==> src/rtl/ps2_pkg.sv <==
// ps2_pkg: shared parser states, PS/2 byte constants and the queued event format.
package ps2_pkg;
  typedef enum logic [2:0] {IDLE, EXT, BRK, EXT_BRK, PAUSE} state_t;
  localparam logic [7:0] B_E0 = 8'hE0;
  localparam logic [7:0] B_E1 = 8'hE1;
  localparam logic [7:0] B_F0 = 8'hF0;
  localparam logic [7:0] B_AA = 8'hAA;
  localparam logic [7:0] B_FA = 8'hFA;
  localparam logic [7:0] B_EE = 8'hEE;
  localparam logic [7:0] B_FC = 8'hFC;
  localparam logic [7:0] B_FF = 8'hFF;
  localparam logic [7:0] B_00 = 8'h00;
  localparam logic [7:0] PAUSE_CODE = 8'h77;
  typedef struct packed {
    logic       ext;
    logic       brk;
    logic [7:0] code;
  } evt_t;
endpackage

==> src/rtl/ps2_evt_fifo.sv <==
// ps2_evt_fifo: event queue; a push into a full queue lands only when a pop frees a slot.
module ps2_evt_fifo
  import ps2_pkg::*;
#(
  parameter int DEPTH = 4
) (
  input  logic clk,
  input  logic rst_n,
  input  logic push,
  input  logic pop,
  input  evt_t din,
  output evt_t dout,
  output logic full,
  output logic empty
);
  localparam int AW = $clog2(DEPTH);
  logic [AW-1:0] wr_ptr, rd_ptr;
  logic [AW:0] count;
  evt_t mem [DEPTH];
  logic do_pop, do_push;
  assign empty = count == '0;
  assign full = count == (AW+1)'(DEPTH);
  assign do_pop = pop && !empty;
  assign do_push = push && (!full || do_pop);
  assign dout = mem[rd_ptr];
  always_ff @(posedge clk or negedge rst_n) begin
    if (!rst_n) begin
      wr_ptr <= '0;
      rd_ptr <= '0;
      count <= '0;
    end else begin
      wr_ptr <= wr_ptr + AW'(do_push);
      rd_ptr <= rd_ptr + AW'(do_pop);
      count <= count + (AW+1)'(do_push) - (AW+1)'(do_pop);
    end
  end
  // Storage is never reset; the head is masked by the consumer while empty.
  always_ff @(posedge clk) begin
    if (do_push) mem[wr_ptr] <= din;
  end
endmodule

==> src/rtl/ps2_scancode_decoder.sv <==
// ps2_scancode_decoder: turns PS/2 set-2 scan-code bytes into queued make/break events.
module ps2_scancode_decoder
  import ps2_pkg::*;
#(
  parameter int FIFO_DEPTH = 4,
  parameter int PAUSE_SKIP = 7
) (
  input  logic       clk,
  input  logic       rst_n,
  input  logic       byte_valid,
  input  logic [7:0] byte_data,
  input  logic       evt_ready,
  input  logic       ovf_clr,
  output logic       evt_valid,
  output logic [7:0] evt_code,
  output logic       evt_ext,
  output logic       evt_break,
  output logic       overflow,
  output logic       kbd_err
);
  state_t state, state_n;
  logic [7:0] skip, skip_n;
  logic emit, err, full, empty, pop, drop;
  evt_t evt_n, head;
  wire is_err = byte_data == B_00 || byte_data == B_FC || byte_data == B_FF;
  wire is_ign = byte_data == B_AA || byte_data == B_FA || byte_data == B_EE;
  always_comb begin
    state_n = state;
    skip_n = skip;
    emit = 1'b0;
    err = 1'b0;
    evt_n = '{ext: 1'b0, brk: 1'b0, code: byte_data};
    if (byte_valid) begin
      if (is_err) begin
        state_n = IDLE;
        skip_n = '0;
        err = 1'b1;
      end else begin
        case (state)
          IDLE: begin
            if (byte_data == B_E0) state_n = EXT;
            else if (byte_data == B_F0) state_n = BRK;
            else if (byte_data == B_E1) begin
              state_n = PAUSE;
              skip_n = 8'(PAUSE_SKIP);
            end else emit = !is_ign;
          end
          EXT: begin
            state_n = byte_data == B_F0 ? EXT_BRK : IDLE;
            emit = byte_data != B_F0;
            evt_n.ext = 1'b1;
          end
          BRK: begin
            state_n = IDLE;
            emit = 1'b1;
            evt_n.brk = 1'b1;
          end
          EXT_BRK: begin
            state_n = IDLE;
            emit = 1'b1;
            evt_n = '{ext: 1'b1, brk: 1'b1, code: byte_data};
          end
          PAUSE: begin
            skip_n = skip == '0 ? '0 : skip - 8'd1;
            emit = skip <= 8'd1;
            state_n = emit ? IDLE : PAUSE;
            evt_n = '{ext: 1'b1, brk: 1'b0, code: PAUSE_CODE};
          end
          default: state_n = IDLE;
        endcase
      end
    end
  end
  assign evt_valid = !empty;
  assign pop = evt_ready && evt_valid;
  assign drop = emit && full && !pop;
  assign evt_code = evt_valid ? head.code : 8'h00;
  assign evt_ext = evt_valid && head.ext;
  assign evt_break = evt_valid && head.brk;
  always_ff @(posedge clk or negedge rst_n) begin
    if (!rst_n) begin
      state <= IDLE;
      skip <= '0;
      overflow <= 1'b0;
      kbd_err <= 1'b0;
    end else begin
      state <= state_n;
      skip <= skip_n;
      overflow <= drop ? 1'b1 : ovf_clr ? 1'b0 : overflow;
      kbd_err <= err;
    end
  end
  ps2_evt_fifo #(.DEPTH(FIFO_DEPTH)) u_fifo (
    .clk(clk),
    .rst_n(rst_n),
    .push(emit),
    .pop(pop),
    .din(evt_n),
    .dout(head),
    .full(full),
    .empty(empty)
  );
endmodule

==> config.mk <==
export PLATFORM = asap7
export DESIGN_NAME = ps2_scancode_decoder
export DESIGN_NICKNAME = d
export VERILOG_FILES = /design/src/rtl/ps2_pkg.sv /design/src/rtl/ps2_evt_fifo.sv /design/src/rtl/ps2_scancode_decoder.sv
export SDC_FILE = /design/constraint.sdc
export NUM_CORES = 1
export LEC_CHECK = 0
export BUFFER_PORTS_ARGS = -buffer_cell BUFx2_ASAP7_75t_R
export CAP_MARGIN = 5
export CORE_MARGIN = 2.5
export CORE_UTILIZATION = 35
export CORNER = TC
export CTS_CLUSTER_DIAMETER = 8
export CTS_CLUSTER_SIZE = 20
export DETAILED_ROUTE_END_ITERATION = 7
export PLACE_DENSITY = 0.58
export SYNTH_ARGS = -nofsm -noshare
export SYNTH_HDL_FRONTEND = slang
export SYNTH_SLANG_ARGS = --single-unit
==> constraint.sdc <==
# times in ps, capacitances in fF
create_clock -name clk -period 410 [get_ports clk]
set_input_delay 0 -clock clk [delete_from_list [all_inputs] [get_ports clk]]
set_output_delay 0 -clock clk [all_outputs]
set_load 2 [all_outputs]
==> flow_metrics.py, run 1 <==
metrics = {
    "logic_synthesis": {
        "ys.flop_type": "DFFHQNx1",
        "syn_inst": 368,
        "yosysSeqAreaShare_pct": 39.4,
        "ys_warn_count": 1,
        "ys_types": 35,
        "async_reset_ff_share_pct": 33.3,
        "netlist_area_um2": 48.9,
        "synth_seq_cells": 60,
        "syn-mean-instance-area_um2": 0.133,
    },
    "worst_setup_path": {
        "crit_top_cell": "XNOR2x2",
        "rr_startpoint": "state[0]$_DFFE_PN0P_",
        "cp_top_family": "simple AND/OR/NAND/NOR gates",
        "r2r-end": "u_fifo.count[2]$_DFF_PN0_",
        "path_buf_inv": 0,
        "crit_fanout": 5,
        "crit_path_start": "state[0]$_DFFE_PN0P_",
        "required_ps": 456,
        "cp_cell_sequence": "NAND2x1 > NOR2x1 > AO222x2 > AO21x1 > AND3x1 > AND2x2 > FAx1 > XNOR2x2 > XNOR2x2",
        "crit_path_end_kind": "flip-flop",
        "critPathSlowestCell": "DFFASRHQNx1",
        "crit_end": "u_fifo.count[2]$_DFF_PN0_",
        "rr_worst_depth": 9,
        "path_depth": 9,
        "crit_type": "flip-flop to flip-flop",
        "cp.arrival_ps": 415,
        "worstSetupStartpointType": "flip-flop",
        "critPathMaxStageDelay_ps": 79,
        "r2r_slack_ps": 40,
    },
    "sta": {
        "rsz0062_at_grt": "false",
        "fin_skew_ps": 4.05,
        "slew_viol_final": 0,
        "timing.final.crit_share_pct": 90.1,
        "setup_violations": 0,
        "hold_viol": 0,
        "relSlewSlack_pct": 59.8,
        "fmax_ghz": 2.71,
        "finalSetupTns_ps": 0,
        "finalWorstSetupSlack_ps": 40.4,
        "finalCriticalPeriod_ps": 370,
        "worst_pin_slew_ps": 129,
    },
    "routing": {
        "drc": 0,
        "vias": 3391,
        "first_pass_iters": 3,
        "ant_nets": 0,
        "viasPerCell": 6.55,
        "routedWlPerCell_um": 1.86,
        "first_iter_violations": 104,
        "routed_wl_um": 966,
    },
    "clock_network": {
        "cts_buffer_depth": 2,
        "htreeDepth": 3,
        "cts_tree": "built",
        "cts_num_sinks": 60,
        "cts_setup_buffers": 0,
        "postCtsHoldBufs": 22,
        "cts-resized-gates": 0,
        "path_clk_slew_ps": 20,
        "numCtsBuffers": 9,
        "root_buffer": "BUFx4",
        "clock_latency_ps": 63,
    },
    "placement": {
        "dp_hpwl_um": 694,
        "globalplace.congestion": 0.523,
        "port-buffer-count": 25,
        "dp_slack_ps": 46.0,
        "placed_cell_area_um2": 52.6,
    },
    "global_route": {
        "grt_pass1_wl_um": 1520,
        "grt_usage_pct": 4.24,
        "grt_pass1_vias": 3009,
        "grt_max_degree": 47,
        "gr-total-overflow": 0,
    },
    "power": {
        "p_per_area_nw_per_um2": 18700,
        "worst_ir_drop_vdd_mv": 4.75,
        "p_leak_nw": 42.8,
    },
    "job": {
        "drv_cap": 0,
    },
    "finish": {
        "nets": 441,
        "postLayoutCoreUtil_pct": 41.1,
        "design_area_um2": 56.2,
        "area_growth_pct": 15.0,
        "diodes": 0,
        "drive_gt1_share_pct": 32.2,
        "n_fill_cell": 729,
        "multiInputGateArea_um2": 25.9,
        "final-seq-area_um2": 19.2,
    },
    "floorplanning": {
        "rows": 43,
        "dieArea_um2": 283,
        "core_um2": 137,
        "pin_count": 26,
        "die_x_um": 16.8,
        "start_util_pct": 35.7,
        "die_h_um": 16.8,
    },
    "outcome": {
        "status": "completed",
    },
    "min_path": {
        "hp-class": "input port to flip-flop",
    },
}
==> state kept, by name (all words and copies together) (netlist names) <==
| register | count |
|---|---|
| kbd_err | 1 |
| overflow | 1 |
| skip | 8 |
| state | 3 |
| u_fifo.count | 3 |
| u_fifo.mem | 40 |
| u_fifo.rd_ptr | 2 |
| u_fifo.wr_ptr | 2 |
==> metal layers <==
metal	GRT usage (%)	up-vias	wire, µm
M1	-	1362	-
M2	9.08	1870	380
M3	8.38	131	482
M4	1.89	28	76
M5	1.26	0	26
M6	0	0	0
M7	0	-	0
==> placed cells by master, fill, tap and decap left out, types with 2 or more instances in the layout <==
cell	instances
NOR2x1	10
INVx3	2
NAND2x1	28
OAI22x1	5
OR5x1	2
AND4x2	4
OAI21x1	3
AND2x2	7
DFFHQNx1	40
XOR2x2	3
OR2x2	4
NAND2x2	3
AOI21x1	45
INVx1	42
AO21x1	7
TIEHIx1	20
OR3x1	4
OA211x2	25
OR4x1	4
AND4x1	6
BUFx4	10
OR4x2	2
BUFx2	48
OA21x2	15
AND3x1	48
BUFx3	5
XNOR2x2	5
XNOR2x1	4
NAND3x1	2
DFFASRHQNx1	20
==> synth_stat cells, types with 5 or more instances <==
cell	number	area share, %
OA211x2	25	6.0
DFFHQNx1	40	24
BUFx3	9	1.6
AOI21x1	45	11
NOR2x1	10	1.8
AND4x1	6	1.3
DFFASRHQNx1	20	16
XNOR2x2	5	1.6
OA21x2	15	3.1
INVx1	42	3.8
AND2x2	7	1.3
BUFx2	13	1.9
OAI22x1	5	1.5
AO21x1	7	1.3
AND3x1	48	8.6
NAND2x1	28	5.0
==> cell families after synthesis <==
logic type	after synthesis	share of synthesized area, %
AOI/OAI and AO/OA	103	24.3
xor gates and xnor gates	12	4.06
adders and majority gates	1	0.418
buffers and inverters	65	7.61
DFF	60	39.4
other	1	0.0895
and+or+nand+nor	126	24.2
==> report_power, final <==
group | internal [mW] | switching, mW
logic | 0.249 | 0.261
clock network | 0.0866 | 0.0656
registers | 0.309 | 0.0780
==> final cells by class <==
cell class                 instances  area share, %
clock inverter                     2          0.260
sequential                        60           34.3
inverter                          42           3.27
timing repair buffer              52           6.88
clock buffer                      14           3.30
tap                               86           4.46
tie                               20           1.56
multi-input combinational        242           46.0
==> worst reg2reg max path, stage delays in order, from the launching register on <==
cell and delay (ps):
DFFASRHQNx1 79, NAND2x1 32, NOR2x1 26, AO222x2 48, AO21x1 25, AND3x1 23
AND2x2 26, FAx1 23, XNOR2x2 42, XNOR2x2 28
==> how the worst min path moves through the flow <==
stage / from / end / slack (ps) / cells after the start
detailed placement: ovf_clr / overflow$_DFFE_PN0P_ / 12 / 2
floorplan: rst_n / kbd_err$_DFF_PN0_ / -21 / 0
CTS: byte_data[6] / u_fifo.mem[1][6]$_DFFE_PP_ / 0.3 / 4
finish: byte_data[6] / u_fifo.mem[1][6]$_DFFE_PP_ / 2 / 4
global placement: ovf_clr / overflow$_DFFE_PN0P_ / 12 / 2
global route: byte_data[6] / u_fifo.mem[1][6]$_DFFE_PP_ / 0.6 / 4
==> per-stage QoR <==
step	power, mW	std cells	hold slack [ps]
detailed placement	0.907	480	12.1
global placement	0.902	480	11.8
finish	1.05	518	2.20
global route	1.09	518	0.611
floorplan	0.837	387	-21.2
CTS	1.06	518	0.266
Power figures use the tool's default switching activity.
==> run 2: changes to the inputs <==
==> constraint.sdc (replaced) <==
# times in ps, capacitances in fF
create_clock -name clk -period 460 [get_ports clk]
set_input_delay 92 -clock clk [delete_from_list [all_inputs] [get_ports clk]]
set_output_delay 92 -clock clk [all_outputs]
set_load 2 [all_outputs]
==> run 2 against run 1 <==
Final cell count down 3.7%. Total power decreased by 12%. First-iteration DRC count decreased by 29%. Global-route usage barely moved.
==> flow_metrics.py, run 2 (synthesis results as in run 1) <==
metrics = {
    "outcome": {
        "status": "completed",
    },
    "sta": {
        "rsz0062_at_grt": "false",
        "worst_pin_slew_ps": 129,
        "timing.final.crit_share_pct": 89.8,
        "setup_violations": 0,
        "hold_viol": 0,
        "finalSetupTns_ps": 0,
        "finalCriticalPeriod_ps": 413,
        "slew_viol_final": 0,
        "fin_skew_ps": 4.15,
        "relSlewSlack_pct": 59.7,
        "fmax_ghz": 2.42,
    },
    "global_route": {
        "grt_max_degree": 47,
        "grt_pass1_vias": 3125,
        "gr-total-overflow": 0,
        "grt_pass1_wl_um": 1550,
        "grt_usage_pct": 4.27,
    },
    "finish": {
        "reg_top3": "u_fifo.mem (40), skip (8)",
        "multiInputGateArea_um2": 25.9,
        "final-seq-area_um2": 19.2,
        "final_cell_mix": "48 x AND3x1, 45 x AOI21x1, 42 x INVx1",
        "nets": 422,
        "largest_reg_flops": 40,
        "area_growth_pct": 12.0,
        "design_area_um2": 54.7,
        "final_common_cell": "AND3x1",
        "diodes": 0,
        "n_fill_cell": 692,
        "postLayoutCoreUtil_pct": 40.0,
        "drive_gt1_share_pct": 29.1,
        "finalNonFillerCells": 499,
        "largest_register": "u_fifo.mem",
    },
    "clock_network": {
        "postCtsHoldBufs": 0,
        "root_buffer": "BUFx4",
        "cts_tree": "built",
        "clock_latency_ps": 63,
        "cts_setup_buffers": 0,
        "numCtsBuffers": 9,
        "cts-resized-gates": 0,
        "htreeDepth": 3,
        "cts_num_sinks": 60,
        "cts_buffer_depth": 2,
        "path_clk_slew_ps": 22,
    },
    "floorplanning": {
        "rows": 43,
        "dieArea_um2": 283,
        "start_util_pct": 35.7,
        "die_x_um": 16.8,
        "pin_count": 26,
        "die_h_um": 16.8,
        "core_um2": 137,
    },
    "min_path": {
        "min_from": "ovf_clr",
        "hp-class": "input port to flip-flop",
        "hold_depth": 2,
        "worstHoldEndpoint": "overflow$_DFFE_PN0P_",
    },
    "worst_setup_path": {
        "cp_top_family": "flip-flops",
        "r2r_slack_ps": 69,
        "crit_fanout": 12,
        "worstSetupStartpointType": "flip-flop",
        "cp_cell_sequence": "INVx1 > OA211x2 > OA21x2 > BUFx2",
        "rr_startpoint": "state[1]$_DFFE_PN0P_",
        "rr_worst_depth": 9,
        "required_ps": 368,
        "crit_type": "flip-flop to output port",
        "path_buf_inv": 2,
        "r2r-end": "u_fifo.count[2]$_DFF_PN0_",
        "cp.arrival_ps": 321,
        "critPathSlowestCell": "DFFASRHQNx1",
        "crit_path_end_kind": "output port",
        "critPathMaxStageDelay_ps": 96,
    },
    "routing": {
        "routed_wl_um": 958,
        "viasPerCell": 6.75,
        "first_pass_iters": 2,
        "first_iter_violations": 74,
        "drc": 0,
        "vias": 3368,
        "routedWlPerCell_um": 1.92,
        "ant_nets": 0,
    },
    "placement": {
        "dp_hpwl_um": 693,
        "placed_cell_area_um2": 52.8,
        "dpl.cell_count": 483,
        "globalplace.congestion": 0.522,
        "port-buffer-count": 25,
    },
    "power": {
        "worst_ir_drop_vdd_mv": 4.57,
        "p_per_area_nw_per_um2": 16900,
        "p_leak_nw": 41.5,
        "p_total_mw": 0.926,
    },
    "job": {
        "drv_cap": 0,
    },
}
==> run 2: worst reg2reg max path, stage delays in order, from the launching register on <==
cell and delay [ps]:
DFFASRHQNx1 89, NAND2x1 39, NOR2x1 29, AO222x2 48
AO21x1 26, AND3x1 24, AND2x2 26, FAx1 23
XNOR2x2 42, XNOR2x2 28
==> run 2: per-stage QoR <==
stage	hold WS [ps]	setup slack, ps
detailed placement	53.2	26.4
floorplan	51.5	32.5
global placement	52.8	29.1
finish	35.4	47.0
CTS	33.6	41.2
global route	32.6	27.0
==> run 2: cell type report <==
class,instances,share of cell area (%)
multi-input cells,242,47.2
clock buffers,12,2.82
tie cells,20,1.60
flip-flops and latches,60,35.2
clock inverters,4,0.639
well taps,86,4.58
inverters,42,3.36
repair buffers,33,4.61
==> run 2: per-layer routing <==
metal	wire length [µm]	part of all wire, %	vias to the layer above	global-route usage (%)
M7	0	0	-	0
M6	0	0	0	0
M5	35	3.7	2	1.69
M4	71	7.4	30	1.61
M3	455	47	125	8.06
M2	395	41	1887	9.49
M1	-	-	1324	-
==> run 2: worst max path at each step <==
stage                                           from  depth (start not counted)                         to  slack, ps
after CTS                 u_fifo.rd_ptr[0]$_DFF_PN0_                          4                evt_code[0]         41
after detailed placement                byte_data[0]                         10  u_fifo.count[2]$_DFF_PN0_         26
after floorplan                         byte_data[0]                         10  u_fifo.count[2]$_DFF_PN0_         32
after global routing      u_fifo.rd_ptr[0]$_DFF_PN0_                          4                evt_code[0]         27
final                     u_fifo.rd_ptr[0]$_DFF_PN0_                          4                evt_code[0]         47
after global placement                  byte_data[0]                         10  u_fifo.count[2]$_DFF_PN0_         29
==> run 2: report_power, final <==
group,leakage [nW],internal (mW),switching (mW)
clock,2.40,0.0671,0.0628
combinational,26.7,0.219,0.230
sequential,12.4,0.276,0.0715
==> run 3: changes to the inputs <==
==> constraint.sdc (replaced) <==
# times in ps, capacitances in fF
create_clock -name clk -period 535 [get_ports clk]
set_input_delay 107 -clock clk [delete_from_list [all_inputs] [get_ports clk]]
set_output_delay 107 -clock clk [all_outputs]
set_load 2 [all_outputs]
==> run 3 against run 2 <==
Worst hold slack gained 14 ps. Setup slack gained 58 ps. Clock power shrank 27%. First-iteration DRC count grew 2.7%. Final cell count shrank 1.0%. Die area is the same. Sequential power shrank 14%. Sequential share of layout area grew 0.48 points. Critical path depth is the same. Register-to-register slack gained 73 ps. Total power shrank 16%. Utilization shrank 0.54 points. Largest cell class unchanged.
==> flow_metrics.py, run 3 (synthesis results as in run 1) <==
metrics = {
    "outcome": {
        "status": "completed",
    },
    "finish": {
        "reg_top3": "u_fifo.mem (40), skip (8)",
        "finalNonFillerCells": 494,
        "design_area_um2": 54.0,
        "largest_register": "u_fifo.mem",
        "largest_reg_flops": 40,
        "diodes": 0,
        "area_growth_pct": 10.5,
        "final_common_cell": "AND3x1",
        "drive_gt1_share_pct": 28.2,
        "final_cell_mix": "48 x AND3x1, 45 x AOI21x1, 42 x INVx1",
        "nets": 417,
    },
    "worst_setup_path": {
        "cp.arrival_ps": 323,
        "crit_path_end_kind": "output port",
        "crit_fanout": 12,
        "critPathSlowestCell": "DFFASRHQNx1",
        "rr_worst_depth": 9,
        "worstSetupStartpointType": "flip-flop",
        "r2r-end": "u_fifo.count[2]$_DFF_PN0_",
        "required_ps": 428,
        "r2r_slack_ps": 142,
        "rr_startpoint": "state[1]$_DFFE_PN0P_",
        "crit_path_start": "u_fifo.rd_ptr[0]$_DFF_PN0_",
        "cp_top_family": "flip-flops",
        "cp_cell_sequence": "INVx1 > OA211x2 > OA21x2 > BUFx2",
        "crit_type": "flip-flop to output port",
        "path_buf_inv": 2,
        "critPathMaxStageDelay_ps": 99,
    },
    "clock_network": {
        "htreeDepth": 3,
        "cts_tree": "built",
        "cts_setup_buffers": 0,
        "postCtsHoldBufs": 0,
        "clock_latency_ps": 63,
        "path_clk_slew_ps": 22,
        "root_buffer": "BUFx4",
        "cts_buffer_depth": 2,
        "numCtsBuffers": 9,
        "cts_num_sinks": 60,
        "cts-resized-gates": 0,
    },
    "routing": {
        "drc": 0,
        "ant_nets": 0,
        "first_pass_iters": 4,
        "first_iter_violations": 76,
        "vias": 3306,
        "routedWlPerCell_um": 1.95,
        "routed_wl_um": 965,
        "viasPerCell": 6.69,
    },
    "power": {
        "p_leak_nw": 40.1,
        "p_per_area_nw_per_um2": 14400,
        "worst_ir_drop_vdd_mv": 3.37,
    },
    "global_route": {
        "grt_pass1_vias": 3054,
        "grt_max_degree": 47,
        "grt_usage_pct": 4.26,
        "grt.busiest_layer": "M2",
        "gr-total-overflow": 0,
        "grt_pass1_wl_um": 1530,
        "use_m3_pct": 7.98,
        "grt_use_m4_pct": 1.81,
        "m2_usage_pct": 9.31,
    },
    "placement": {
        "dpl.cell_count": 478,
        "port-buffer-count": 25,
        "placed_cell_area_um2": 52.4,
        "globalplace.congestion": 0.520,
        "dp_hpwl_um": 695,
        "dp_slack_ps": 68.6,
    },
    "floorplanning": {
        "rows": 43,
        "die_h_um": 16.8,
        "pin_count": 26,
        "die_x_um": 16.8,
        "start_util_pct": 35.7,
        "core_um2": 137,
        "dieArea_um2": 283,
    },
    "sta": {
        "fmax_ghz": 2.32,
        "setup_violations": 0,
        "fin_skew_ps": 3.83,
        "worst_pin_slew_ps": 127,
        "timing.final.crit_share_pct": 80.5,
        "hold_viol": 0,
        "slew_viol_final": 0,
        "relSlewSlack_pct": 60.2,
        "finalCriticalPeriod_ps": 430,
        "finalSetupTns_ps": 0,
        "rsz0062_at_grt": "false",
        "finalWorstSetupSlack_ps": 105,
        "hold_ws_ps": 49.3,
    },
    "min_path": {
        "worstHoldEndpoint": "overflow$_DFFE_PN0P_",
        "hold_depth": 2,
        "hp-class": "input port to flip-flop",
        "min_from": "ovf_clr",
    },
    "job": {
        "drv_cap": 0,
    },
}
==> run 3: metrics by stage <==
stage | total power [mW] | utilization [%]
floorplan | 0.642 | -
global placement | 0.688 | 38.3
detailed placement | 0.692 | 38.3
CTS | 0.784 | 39.5
global route | 0.813 | 39.5
finish | 0.777 | 39.5
==> run 3: final cells by class <==
type                       count  area (µm²)
fill                         686        82.7
tap                           86        2.51
clock inverter                 6       0.467
tie                           20       0.875
inverter                      42        1.84
timing repair buffer          28        2.08
sequential                    60        19.2
clock buffer                  10        1.12
multi-input combinational    242        25.9
==> run 3: worst max-delay path by stage <==
stage                                 to  slack [ps]  cells past startpoint
3_3_place_gp   u_fifo.count[2]$_DFF_PN0_          73                      9
5_1_grt                      evt_code[3]          85                      4
4_1_cts                      evt_code[2]         101                      4
2_1_floorplan  u_fifo.count[2]$_DFF_PN0_          92                     10
6_report                     evt_code[2]         105                      4
3_5_place_dp   u_fifo.count[2]$_DFF_PN0_          69                      9
==> run 3: power by group <==
| part | total, mW | leakage [nW] | internal [mW] | switching [mW] |
|---|---|---|---|---|
| logic | 0.383 | 25.8 | 0.186 | 0.197 |
| registers | 0.299 | 12.4 | 0.237 | 0.0620 |
| clock network | 0.0955 | 1.89 | 0.0428 | 0.0527 |
==> run 3: metal layers <==
metal  vias up  routed length [µm]
M4          36                  66
M7           -                   0
M5           0                  41
M1        1313                   -
M6           0                   0
M3         122                 456
M2        1835                 401
